--- src/rtl/jtag_pkg.sv ---
// Shared TAP definitions: state encoding, instruction classes, opcodes, IR capture pattern.
package jtag_pkg;

  // 4-bit TAP state encoding (IEEE 1149.1 customary values)
  typedef enum logic [3:0] {
    TAP_EXIT2_DR   = 4'h0,
    TAP_EXIT1_DR   = 4'h1,
    TAP_SHIFT_DR   = 4'h2,
    TAP_PAUSE_DR   = 4'h3,
    TAP_SELECT_IR  = 4'h4,
    TAP_UPDATE_DR  = 4'h5,
    TAP_CAPTURE_DR = 4'h6,
    TAP_SELECT_DR  = 4'h7,
    TAP_EXIT2_IR   = 4'h8,
    TAP_EXIT1_IR   = 4'h9,
    TAP_SHIFT_IR   = 4'hA,
    TAP_PAUSE_IR   = 4'hB,
    TAP_RUN_IDLE   = 4'hC,
    TAP_UPDATE_IR  = 4'hD,
    TAP_CAPTURE_IR = 4'hE,
    TAP_RESET      = 4'hF
  } tap_state_e;

  // Decoded instruction classes; every unknown opcode falls into BYPASS
  typedef enum logic [1:0] {
    INSTR_EXTEST,
    INSTR_IDCODE,
    INSTR_SAMPLE,
    INSTR_BYPASS
  } instr_e;

  // Opcode values, zero-extended to the IR width at the point of use
  localparam int OPC_EXTEST = 0;
  localparam int OPC_IDCODE = 1;
  localparam int OPC_SAMPLE = 2;

  // Low bits loaded into the IR shift stage on Capture-IR
  localparam logic [1:0] IR_CAPTURE = 2'b01;

  // Map a (zero-extended) IR value onto its instruction class
  function automatic instr_e decode_ir(input logic [31:0] ir);
    if (ir == 32'(OPC_EXTEST))      return INSTR_EXTEST;
    else if (ir == 32'(OPC_IDCODE)) return INSTR_IDCODE;
    else if (ir == 32'(OPC_SAMPLE)) return INSTR_SAMPLE;
    else                            return INSTR_BYPASS;
  endfunction

endpackage

--- src/rtl/jtag_tap_fsm.sv ---
// 16-state TAP controller; emits one strobe per action state for the register file.
module jtag_tap_fsm
  import jtag_pkg::*;
(
  input  logic tck_i,
  input  logic trst_ni,
  input  logic tms_i,
  output logic capture_dr_o,
  output logic shift_dr_o,
  output logic update_dr_o,
  output logic capture_ir_o,
  output logic shift_ir_o,
  output logic update_ir_o,
  output logic tlr_o
);

  tap_state_e state_q, state_d;

  // Next state chosen by TMS from the current state
  always_comb begin
    state_d = state_q;
    case (state_q)
      TAP_RESET:      state_d = tms_i ? TAP_RESET     : TAP_RUN_IDLE;
      TAP_RUN_IDLE:   state_d = tms_i ? TAP_SELECT_DR : TAP_RUN_IDLE;
      TAP_SELECT_DR:  state_d = tms_i ? TAP_SELECT_IR : TAP_CAPTURE_DR;
      TAP_CAPTURE_DR: state_d = tms_i ? TAP_EXIT1_DR  : TAP_SHIFT_DR;
      TAP_SHIFT_DR:   state_d = tms_i ? TAP_EXIT1_DR  : TAP_SHIFT_DR;
      TAP_EXIT1_DR:   state_d = tms_i ? TAP_UPDATE_DR : TAP_PAUSE_DR;
      TAP_PAUSE_DR:   state_d = tms_i ? TAP_EXIT2_DR  : TAP_PAUSE_DR;
      TAP_EXIT2_DR:   state_d = tms_i ? TAP_UPDATE_DR : TAP_SHIFT_DR;
      TAP_UPDATE_DR:  state_d = tms_i ? TAP_SELECT_DR : TAP_RUN_IDLE;
      TAP_SELECT_IR:  state_d = tms_i ? TAP_RESET     : TAP_CAPTURE_IR;
      TAP_CAPTURE_IR: state_d = tms_i ? TAP_EXIT1_IR  : TAP_SHIFT_IR;
      TAP_SHIFT_IR:   state_d = tms_i ? TAP_EXIT1_IR  : TAP_SHIFT_IR;
      TAP_EXIT1_IR:   state_d = tms_i ? TAP_UPDATE_IR : TAP_PAUSE_IR;
      TAP_PAUSE_IR:   state_d = tms_i ? TAP_EXIT2_IR  : TAP_PAUSE_IR;
      TAP_EXIT2_IR:   state_d = tms_i ? TAP_UPDATE_IR : TAP_SHIFT_IR;
      TAP_UPDATE_IR:  state_d = tms_i ? TAP_SELECT_DR : TAP_RUN_IDLE;
      default:        state_d = TAP_RESET;
    endcase
  end

  // State register, forced to Test-Logic-Reset by TRST_N
  always_ff @(posedge tck_i or negedge trst_ni) begin
    if (!trst_ni) state_q <= TAP_RESET;
    else          state_q <= state_d;
  end

  // Strobes are true during the state whose action happens on the coming edge
  assign capture_dr_o = (state_q == TAP_CAPTURE_DR);
  assign shift_dr_o   = (state_q == TAP_SHIFT_DR);
  assign update_dr_o  = (state_q == TAP_UPDATE_DR);
  assign capture_ir_o = (state_q == TAP_CAPTURE_IR);
  assign shift_ir_o   = (state_q == TAP_SHIFT_IR);
  assign update_ir_o  = (state_q == TAP_UPDATE_IR);
  // Asserted on the edge that lands in (or stays in) Test-Logic-Reset, so the
  // logic reset is complete as soon as the controller arrives there.
  assign tlr_o        = (state_d == TAP_RESET);

endmodule

--- src/rtl/jtag_boundary_scan_tap.sv ---
// TAP top: instruction register, IDCODE/bypass/boundary-scan registers and pin muxes.
module jtag_boundary_scan_tap
  import jtag_pkg::*;
#(
  parameter int          IN_W       = 34,
  parameter int          OUT_W      = 17,
  parameter int          IR_W       = 4,
  parameter logic [31:0] IDCODE_VAL = 32'h1000_0001
) (
  input  logic             TCK,
  input  logic             TRST_N,
  input  logic             TMS,
  input  logic             TDI,
  output logic             TDO,
  output logic             TDO_EN,
  input  logic [IN_W-1:0]  sys_pin_in,
  output logic [IN_W-1:0]  module_pin_in,
  input  logic [OUT_W-1:0] module_pin_out,
  output logic [OUT_W-1:0] sys_pin_out
);

  localparam int L = IN_W + OUT_W;

  logic capture_dr, shift_dr, update_dr;
  logic capture_ir, shift_ir, update_ir;
  logic tlr;

  jtag_tap_fsm u_fsm (
    .tck_i        (TCK),
    .trst_ni      (TRST_N),
    .tms_i        (TMS),
    .capture_dr_o (capture_dr),
    .shift_dr_o   (shift_dr),
    .update_dr_o  (update_dr),
    .capture_ir_o (capture_ir),
    .shift_ir_o   (shift_ir),
    .update_ir_o  (update_ir),
    .tlr_o        (tlr)
  );

  logic [IR_W-1:0] ir_q, ir_sr_q;
  logic [L-1:0]    bsr_sr_q, bsr_upd_q;
  logic [31:0]     id_sr_q;
  logic            byp_q;
  instr_e          instr;
  logic            bsr_sel;

  assign instr   = decode_ir(32'(ir_q));
  assign bsr_sel = (instr == INSTR_EXTEST) || (instr == INSTR_SAMPLE);

  // Instruction register: capture pattern, shift toward TDO, commit on Update-IR
  always_ff @(posedge TCK or negedge TRST_N) begin
    if (!TRST_N) begin
      ir_q    <= IR_W'(OPC_IDCODE);
      ir_sr_q <= '0;
    end else if (tlr) begin
      ir_q    <= IR_W'(OPC_IDCODE);
      ir_sr_q <= '0;
    end else begin
      if (capture_ir)    ir_sr_q <= IR_W'(IR_CAPTURE);
      else if (shift_ir) ir_sr_q <= {TDI, ir_sr_q[IR_W-1:1]};
      if (update_ir)     ir_q    <= ir_sr_q;
    end
  end

  // Data registers: only the register selected by the active instruction moves
  always_ff @(posedge TCK or negedge TRST_N) begin
    if (!TRST_N) begin
      bsr_sr_q  <= '0;
      bsr_upd_q <= '0;
      id_sr_q   <= '0;
      byp_q     <= 1'b0;
    end else if (tlr) begin
      bsr_sr_q  <= '0;
      bsr_upd_q <= '0;
      id_sr_q   <= '0;
      byp_q     <= 1'b0;
    end else begin
      if (capture_dr) begin
        case (instr)
          INSTR_IDCODE: id_sr_q  <= IDCODE_VAL;
          INSTR_BYPASS: byp_q    <= 1'b0;
          default:      bsr_sr_q <= {module_pin_out, sys_pin_in};
        endcase
      end else if (shift_dr) begin
        case (instr)
          INSTR_IDCODE: id_sr_q  <= {TDI, id_sr_q[31:1]};
          INSTR_BYPASS: byp_q    <= TDI;
          default:      bsr_sr_q <= {TDI, bsr_sr_q[L-1:1]};
        endcase
      end
      // Update latches only follow the chain for the two BSR instructions
      if (update_dr && bsr_sel) bsr_upd_q <= bsr_sr_q;
    end
  end

  // Serial output: bit 0 of whichever stage is shifting, low otherwise
  always_comb begin
    TDO = 1'b0;
    if (shift_ir) begin
      TDO = ir_sr_q[0];
    end else if (shift_dr) begin
      case (instr)
        INSTR_IDCODE: TDO = id_sr_q[0];
        INSTR_BYPASS: TDO = byp_q;
        default:      TDO = bsr_sr_q[0];
      endcase
    end
  end

  assign TDO_EN = shift_ir | shift_dr;

  // EXTEST drives both pin directions from the update latches; otherwise transparent
  assign module_pin_in = (instr == INSTR_EXTEST) ? bsr_upd_q[IN_W-1:0] : sys_pin_in;
  assign sys_pin_out   = (instr == INSTR_EXTEST) ? bsr_upd_q[L-1:IN_W] : module_pin_out;

endmodule
--- config.mk ---
export PLATFORM = ihp-sg13g2
export DESIGN_NAME = jtag_boundary_scan_tap
export DESIGN_NICKNAME = d
export VERILOG_FILES = /design/src/rtl/jtag_pkg.sv /design/src/rtl/jtag_tap_fsm.sv /design/src/rtl/jtag_boundary_scan_tap.sv
export SDC_FILE = /design/constraint.sdc
export NUM_CORES = 1
export LEC_CHECK = 0
export BUFFER_PORTS_ARGS = -buffer_cell sg13g2_buf_2
export CORE_UTILIZATION = 45
export DETAILED_ROUTE_END_ITERATION = 8
export PLACE_DENSITY = 0.71
export SLEW_MARGIN = 20
export SYNTH_ARGS = -nofsm -noshare
export SYNTH_HDL_FRONTEND = slang
export SYNTH_SLANG_ARGS = --single-unit
--- constraint.sdc ---
create_clock -name TCK -period 2.8 [get_ports TCK]
set_input_delay 0.14 -clock TCK [delete_from_list [all_inputs] [get_ports TCK]]
set_output_delay 0.14 -clock TCK [all_outputs]
set_load 0.1 [all_outputs]
==> results of run 1 <==
==> per-layer routing <==
layer	up-vias	track usage [%]	part of all wire, %
Metal4	0	0	1.1
Metal2	2734	19.99	54
Metal1	3124	-	-
Metal3	62	13.08	45
Metal5	-	0	0
==> worst paths after layout <==
check / from / endpoint / cells after the start
worst min-delay path: TRST_N / id_sr_q[3] / 1
min in group TCK: module_pin_out[16] / bsr_sr_q[50] / 3
worst max register to register: u_fsm.state_q[1] / bsr_sr_q[2] / 6
max in group asynchronous: TRST_N / bsr_sr_q[17] / 5
worst max-delay path: ir_q[2] / module_pin_in[11] / 6
worst min register to register: id_sr_q[30] / id_sr_q[30] / 2
==> repair_timing <==
| action | 4_1_cts | 5_1_grt |
|---|---|---|
| endpoints found under the setup margin | 0 | 0 |
| hold buffers | 2 | 0 |
| hold endpoints to repair | 5 | 0 |
==> flip-flops by register name, indices dropped and copies added, names as in the netlist <==
name           flops
u_fsm.state_q      4
ir_q               4
ir_sr_q            4
id_sr_q           32
bsr_upd_q         51
byp_q              1
bsr_sr_q          51
==> worst max-delay path, delay by kind of cell (launching register included) <==
family                 cells  cell delay, ns
buffers and inverters      3            0.75
flip-flops                 1            0.19
multiplexers               1            0.18
AND/OR/NAND/NOR            2            0.60
==> cell type report <==
class | instances | share of cell area, %
sequential | 147 | 43.58
multi-input combinational | 524 | 35.51
timing repair buffer | 223 | 11.24
clock buffer | 49 | 9.103
clock inverter | 13 | 0.4282
inverter | 4 | 0.1318
==> power by group through the flow <==
| stage | Sequential (mW) | Combinational [mW] | Clock, mW |
|---|---|---|---|
| after floorplan | 3.98 | 3.04 | 0 |
| after global placement | 4.07 | 3.57 | 0 |
| after detailed placement | 4.08 | 3.60 | 0 |
| after CTS | 4.06 | 3.62 | 2.46 |
| after global routing | 4.11 | 3.82 | 2.57 |
| final | 4.06 | 3.59 | 2.45 |
==> kinds of logic (layout without fill, tap and decap cells) <==
kind of cell	count (synthesis)	after routing
AOI/OAI and AO/OA	157	157
muxes	107	107
buffers and inverters	79	289
and+or+nand+nor	260	260
DFF	147	147
==> synthesized netlist by cell type (all sizes together) <==
master	count
or2	2
inv	4
or4	2
nor2b	3
buf	75
nor2	11
nand2b	3
o21ai	14
or3	1
mux2	107
nor4	2
and2	6
nand3b	2
a21oi	90
a22oi	3
nand2	137
a21o	50
nand3	33
dfrbpq	147
and3	52
nor3	6
==> impl_results.md, run 1 <==
- Filler instances: 1682
- Switching component of the power: 3.459 mW
- Int Power: 6.637 mW
- Top post-synthesis cells by area: dfrbpq_1 (52%), mux2_1 (14%), nand2_1 (7.2%)
- First-pass GRT wire length: 42.57 mm
- Tap Cells: 0
- Metal3 WL: 11.89 mm
- CTS Buf Count: 49
- Status: finished, violations left
- Clock latency at the later pin of the worst-skew pair: 0.37 ns
- Fin crit share: 79.68%
- Largest net degree at the start of global routing: 17
- Crit path top cell by count: buf_1
- Sw Share: 34.26%
- Max clock buf depth: 3
- Rows: 46
- CP Cell Sequence: nor2_1 -> nand3b_1 -> buf_1 -> buf_1 -> mux2_1 -> buf_2
- Sequential power share: 40.2%
- Resize count post-CTS: 0
- Clk pwr share: 24.2%
- Failing checks: fanout limit
- FMAX: 448.2 MHz
- Most frequent cells in the layout: dfrbpq_1 (147), nand2_1 (137), buf_1 (110)
- Length of routed Metal4 wiring: 280 um
- Clock Sink Count: 147
- Flops & latches, synth: 147
- HPWL Detailed: 19.68 mm
- Multi-input logic area: 5868 um^2
- Die H: 210.5 um
- Area Growth Syn to Fin: 19.20%
- Residual DRC: 0
- Worst Setup Path Type: reg -> out
- Post-Place Worst Slack: 0.9087 ns
- Clock-pin slew of the registers on the worst-case setup and hold paths: 0.03 ns
- Diode count: 0
- Util after Layout: 54.24%
- Detail Route Antenna Nets: 0
- Worst Path Required: 2.66 ns
- Vias in the first global route: 6383
- Root buffer cell: buf_8
- Post-CTS Setup Inserts: 0
- DRT Metal2 WL: 14.13 mm
- Starting Density: 45.50%
- Max-fanout violation count: 1
- Yosys top cell area share: 51.95%
- LEAKAGE: 975.7 nW
- Number of distinct library cells after synthesis: 26
- Max-slew violations: 0
- Die footprint: 44310 um^2
- Post-Layout Cell Count: 960
- Global route overflow: 0
- Slew Limit Headroom: 74.46%
- CP startpoint kind: register
- Final min period: 2.231 ns
- Initial DRT Pass Iterations: 4
- Placed inst area: 14920 um^2
- Power Density: 611.1 nW/um^2
- Mapped Avg Cell Area: 18.48 um^2
- Combinational Power Share: 35.6%
- Actual slew at the worst max-slew pin: 0.6403 ns
- Worst EP arrival: 2.09 ns
- Peak supply drop: 0.01878 V
- Critical path peak fanout: 8
- Final Setup Violations: 0
- Post-synthesis net count: 805
- Design area: 16520 um^2
- XOR/XNOR Fraction of Synth Area: 0%
- Skew final: 0.009205 ns
- Max-cap violations: 0
- Post-Route WL: 26.30 mm
- Final TNS setup: 0 ns
- Area of the mapped netlist: 13860 um^2
- Slowest-stage cell, CP: nand3b_1
- GPL Wtd Cong: 0.5099
- Vias: 5920
- Yosys warning total: 1
- Final WS setup: 0.5689 ns
- Most common cell after layout, fill and taps aside: dfrbpq_1
- Register area: 7201 um^2
- Worst hold margin: 0.02255 ns
- Post-synthesis mux area share: 14.01%
- Die Wd: 210.5 um
- Initial antenna violation count: 0
- Compound-Gate Fraction of Synth Area: 11.62%
- Final nets: 1004
- Share of layout cells above drive strength 1: 16.77%
- Crit path capture type: output pin
- Hold WC Path Type: in -> async
- CP max stage delay: 0.45 ns
- Core ar.: 30460 um^2
- Post-synthesis cell count: 750
- DRT iter0 DRCs: 251
- Io pins: 108
- Largest family of logic cells by synthesized area: simple AND/OR/NAND/NOR gates
- Vias per inst: 6.167
- Final hold vios: 0
- Simple-gate area share of the yosys netlist: 16.70%
- GRT Util Overall: 8.086%
- H-tree depth: 5
- Placed Instances: 896
- WL/cell: 27.39 um
- CTS tree: built
- Flop2flop setup slack: 1.03 ns
- Total power draw: 10.10 mW
- Seq/Total Area, Yosys: 51.95%
- RSZ-0062 raised after global routing: false
- Synth area leader: dfrbpq_1
- PortBufs: 107
No activity file was read; power rests on OpenSTA's default activity.
==> run 2, diff against run 1 <==
==> constraint.sdc (replaced) <==
create_clock -name TCK -period 2.06 [get_ports TCK]
set_input_delay 0.103 -clock TCK [delete_from_list [all_inputs] [get_ports TCK]]
set_output_delay 0.103 -clock TCK [all_outputs]
set_load 0.1 [all_outputs]
==> run 2 against run 1 <==
  * The flow still finishes with violations (fanout limit)
  * Cell count up 0.73%
  * Count of clock-buffer cells in the layout unchanged
  * Die area unchanged
  * Sequential cell count unchanged
  * Sequential share of layout area down 0.15 points
  * Global-route usage down 0.16 points
  * Critical endpoint is now bsr_sr_q[50]
  * Via count about the same
  * Wire length down 0.53%
  * Highest routed layer is now Metal5
  * Sequential power up 36%
  * Non-clock buffer count up 7
  * Worst setup slack worse by 0.39 ns
==> impl_results.md, run 2 (same netlist as run 1, synthesis figures left out) <==
- Global route overflow: 0 (unchanged)
- Io pins: 108 (unchanged)
- Max-fanout violation count: 1 (unchanged)
- Crit path from: u_fsm.state_q[1]
- Failing checks: fanout limit
- Bufs and invs on worst path: 5 (+2)
- Crit path capture type: register
- Worst r2r dst: bsr_sr_q[50]
- Max clock buf depth: 3 (unchanged)
- Clock latency at the later pin of the worst-skew pair: 0.36 ns (about the same)
- GPL Wtd Cong: 0.5137 (+0.75%)
- Worst EP arrival: 2.13 ns (+0.04 ns)
- Vias per inst: 6.124 (-0.69%)
- Largest net degree at the start of global routing: 17 (unchanged)
- Switching component of the power: 4.709 mW (+36%)
- Post-Route WL: 26.16 mm (-0.53%)
- CP Cell Sequence: buf_1 -> nand2b_1 -> nor3_1 -> buf_1 -> buf_1 -> buf_1 -> o21ai_1 -> a21oi_1 -> dlygate4sd3_1
- Clock-pin slew of the registers on the worst-case setup and hold paths: 0.03 ns (about the same)
- Post-CTS Setup Inserts: 0 (unchanged)
- Fin crit share: 91.35%
- Final min period: 1.882 ns
- Initial DRT Pass Iterations: 4 (unchanged)
- Residual DRC: 0 (unchanged)
- Final TNS setup: 0 ns (unchanged)
- CTS tree: built
- Worst Path Required: 2.30 ns (-0.36 ns)
- FMAX: 531.4 MHz
- Design area: 16580 um^2 (+0.34%)
- CTS Buf Count: 49 (unchanged)
- Starting Density: 45.50% (unchanged)
- Clock Sink Count: 147 (unchanged)
- Combinational Power Share: 35.6% (about the same)
- Util after Layout: 54.43% (+0.18 points)
- Flop2flop setup slack: 0.18 ns (-0.85 ns)
- GRT Util Overall: 7.931% (-0.16 points)
- HPWL Detailed: 19.75 mm (+0.32%)
- Die H: 210.5 um (unchanged)
- Power Density: 829.1 nW/um^2 (+36%)
- Levels on crit path: 9 (+3)
- Final Setup Violations: 0 (unchanged)
- Sw Share: 34.26% (about the same)
- Critical path peak fanout: 8 (unchanged)
- Skew final: 0.005408 ns (-0.003797 ns)
- Detail Route Antenna Nets: 0 (unchanged)
- Most common cell after layout, fill and taps aside: dfrbpq_1
- Most frequent cells in the layout: dfrbpq_1 (147), nand2_1 (137), buf_2 (115)
- Max-slew violations: 0 (unchanged)
- Crit path top cell by count: buf_1
- Final nets: 1011 (+0.70%)
- DRT iter0 DRCs: 275 (+9.6%)
- Share of layout cells above drive strength 1: 17.06% (+0.29 points)
- Worst reg2reg path depth: 9 (+3)
- Clk pwr share: 24.2% (about the same)
- Initial antenna violation count: 0 (unchanged)
- First-pass GRT wire length: 41.90 mm (-1.6%)
- Sequential power share: 40.2% (about the same)
- CP top delay family: buffers and inverters
- Tap Cells: 0 (unchanged)
- Int Power: 9.037 mW (+36%)
- Final hold vios: 0 (unchanged)
- Diode count: 0 (unchanged)
- Worst R2R Start: u_fsm.state_q[1]
- Regs by FF count: bsr_sr_q (51), bsr_upd_q (51), id_sr_q (32)
- LEAKAGE: 977.7 nW (+0.21%)
- Worst Setup Path Type: reg -> reg
- H-tree depth: 5 (unchanged)
- WL/cell: 27.05 um (-1.3%)
- Total power draw: 13.75 mW (+36%)
- CP max stage delay: 0.37 ns (-0.08 ns)
- Actual slew at the worst max-slew pin: 0.3754 ns (-0.2649 ns)
- Die footprint: 44310 um^2 (unchanged)
- Status: finished, violations left
- Slowest-stage cell, CP: dlygate4sd3_1
- Peak supply drop: 0.02006 V (+6.8%)
- RSZ-0062 raised after global routing: false
- Crit path to: bsr_sr_q[50]
- Max-cap violations: 0 (unchanged)
- Rows: 46 (unchanged)
- Placed Instances: 901 (+0.56%)
- Area Growth Syn to Fin: 19.61%
- Die Wd: 210.5 um (unchanged)
- Vias: 5922 (+0.034%)
- Post-Layout Cell Count: 967 (+0.73%)
- Hold WC Path Type: in -> reg
- Root buffer cell: buf_8
- CP startpoint kind: register
- PortBufs: 107 (unchanged)
- Placed inst area: 14940 um^2 (+0.16%)
- Core ar.: 30460 um^2 (unchanged)
- Vias in the first global route: 6353 (-0.47%)
- Slew Limit Headroom: 85.03% (+11 points)
-- run 2: cell count changes in the layout (fill, tap and decap cells not counted) --
cell | previous run | this run
dlygate4sd3_1 | 2 | 4
buf_8 | 34 | 33
buf_4 | 1 | 0
buf_1 | 110 | 111
buf_2 | 109 | 115
-- run 2: how the worst min path moves through the flow --
stage | slack, ns | from | to | cells past startpoint
floorplan | 0.20 | TRST_N | bsr_sr_q[0] | 0
global placement | 0.28 | id_sr_q[14] | id_sr_q[14] | 2
detailed placement | 0.28 | id_sr_q[14] | id_sr_q[14] | 2
CTS | 0.01 | sys_pin_in[11] | bsr_sr_q[11] | 3
global route | 0.006 | sys_pin_in[11] | bsr_sr_q[11] | 3
finish | 0.04 | sys_pin_in[11] | bsr_sr_q[11] | 3
-- run 2: per-stage QoR --
step	hold slack [ns]	worst slack, ns
after floorplan	0.2000	0.08771
after global placement	0.2808	0.5692
after detailed placement	0.2841	0.5330
after CTS	0.009659	0.1710
after global routing	0.006251	0.01767
final	0.03824	0.1782
-- run 2: power groups by stage --
stage,clock network [mW],registers (mW),logic (mW)
3_3_place_gp,0,5.55,4.85
5_1_grt,3.49,5.60,5.19
6_report,3.32,5.53,4.90
4_1_cts,3.36,5.53,4.94
3_5_place_dp,0,5.56,4.90
2_1_floorplan,0,5.41,4.14
-- run 2: cell type report --
class                           instances  area (um^2)
Multi-Input combinational cell        524         5868
Timing Repair Buffer                  230         1914
Inverter                                4        21.77
Fill cell                            1643        13880
Sequential cell                       147         7201
Clock inverter                         13        70.76
Clock buffer                           49         1504
-- run 2: timing repair --
item,CTS,global route
endpoints found under the setup margin,0,0
hold buffers,4,0
endpoints found under the hold margin,7,0
resized for setup,0,0
-- run 2: worst reg2reg max path: stages (launching register included) --
cell and delay (ns):
dfrbpq_1 0.17, buf_1 0.13, nand2b_1 0.22, nor3_1 0.18, buf_1 0.19, buf_1 0.17, buf_1 0.17, o21ai_1 0.09
a21oi_1 0.07, dlygate4sd3_1 0.37
-- run 2: per-layer routing --
layer   share of wire, %  global-route usage, %  vias up  routed length [um]
Metal1                 -                      -     3134                   -
Metal2                53                  19.99     2701               13920
Metal5              0.18                      0        -                  47
Metal4               2.5                      0        4                 655
Metal3                44                  12.53       83               11540
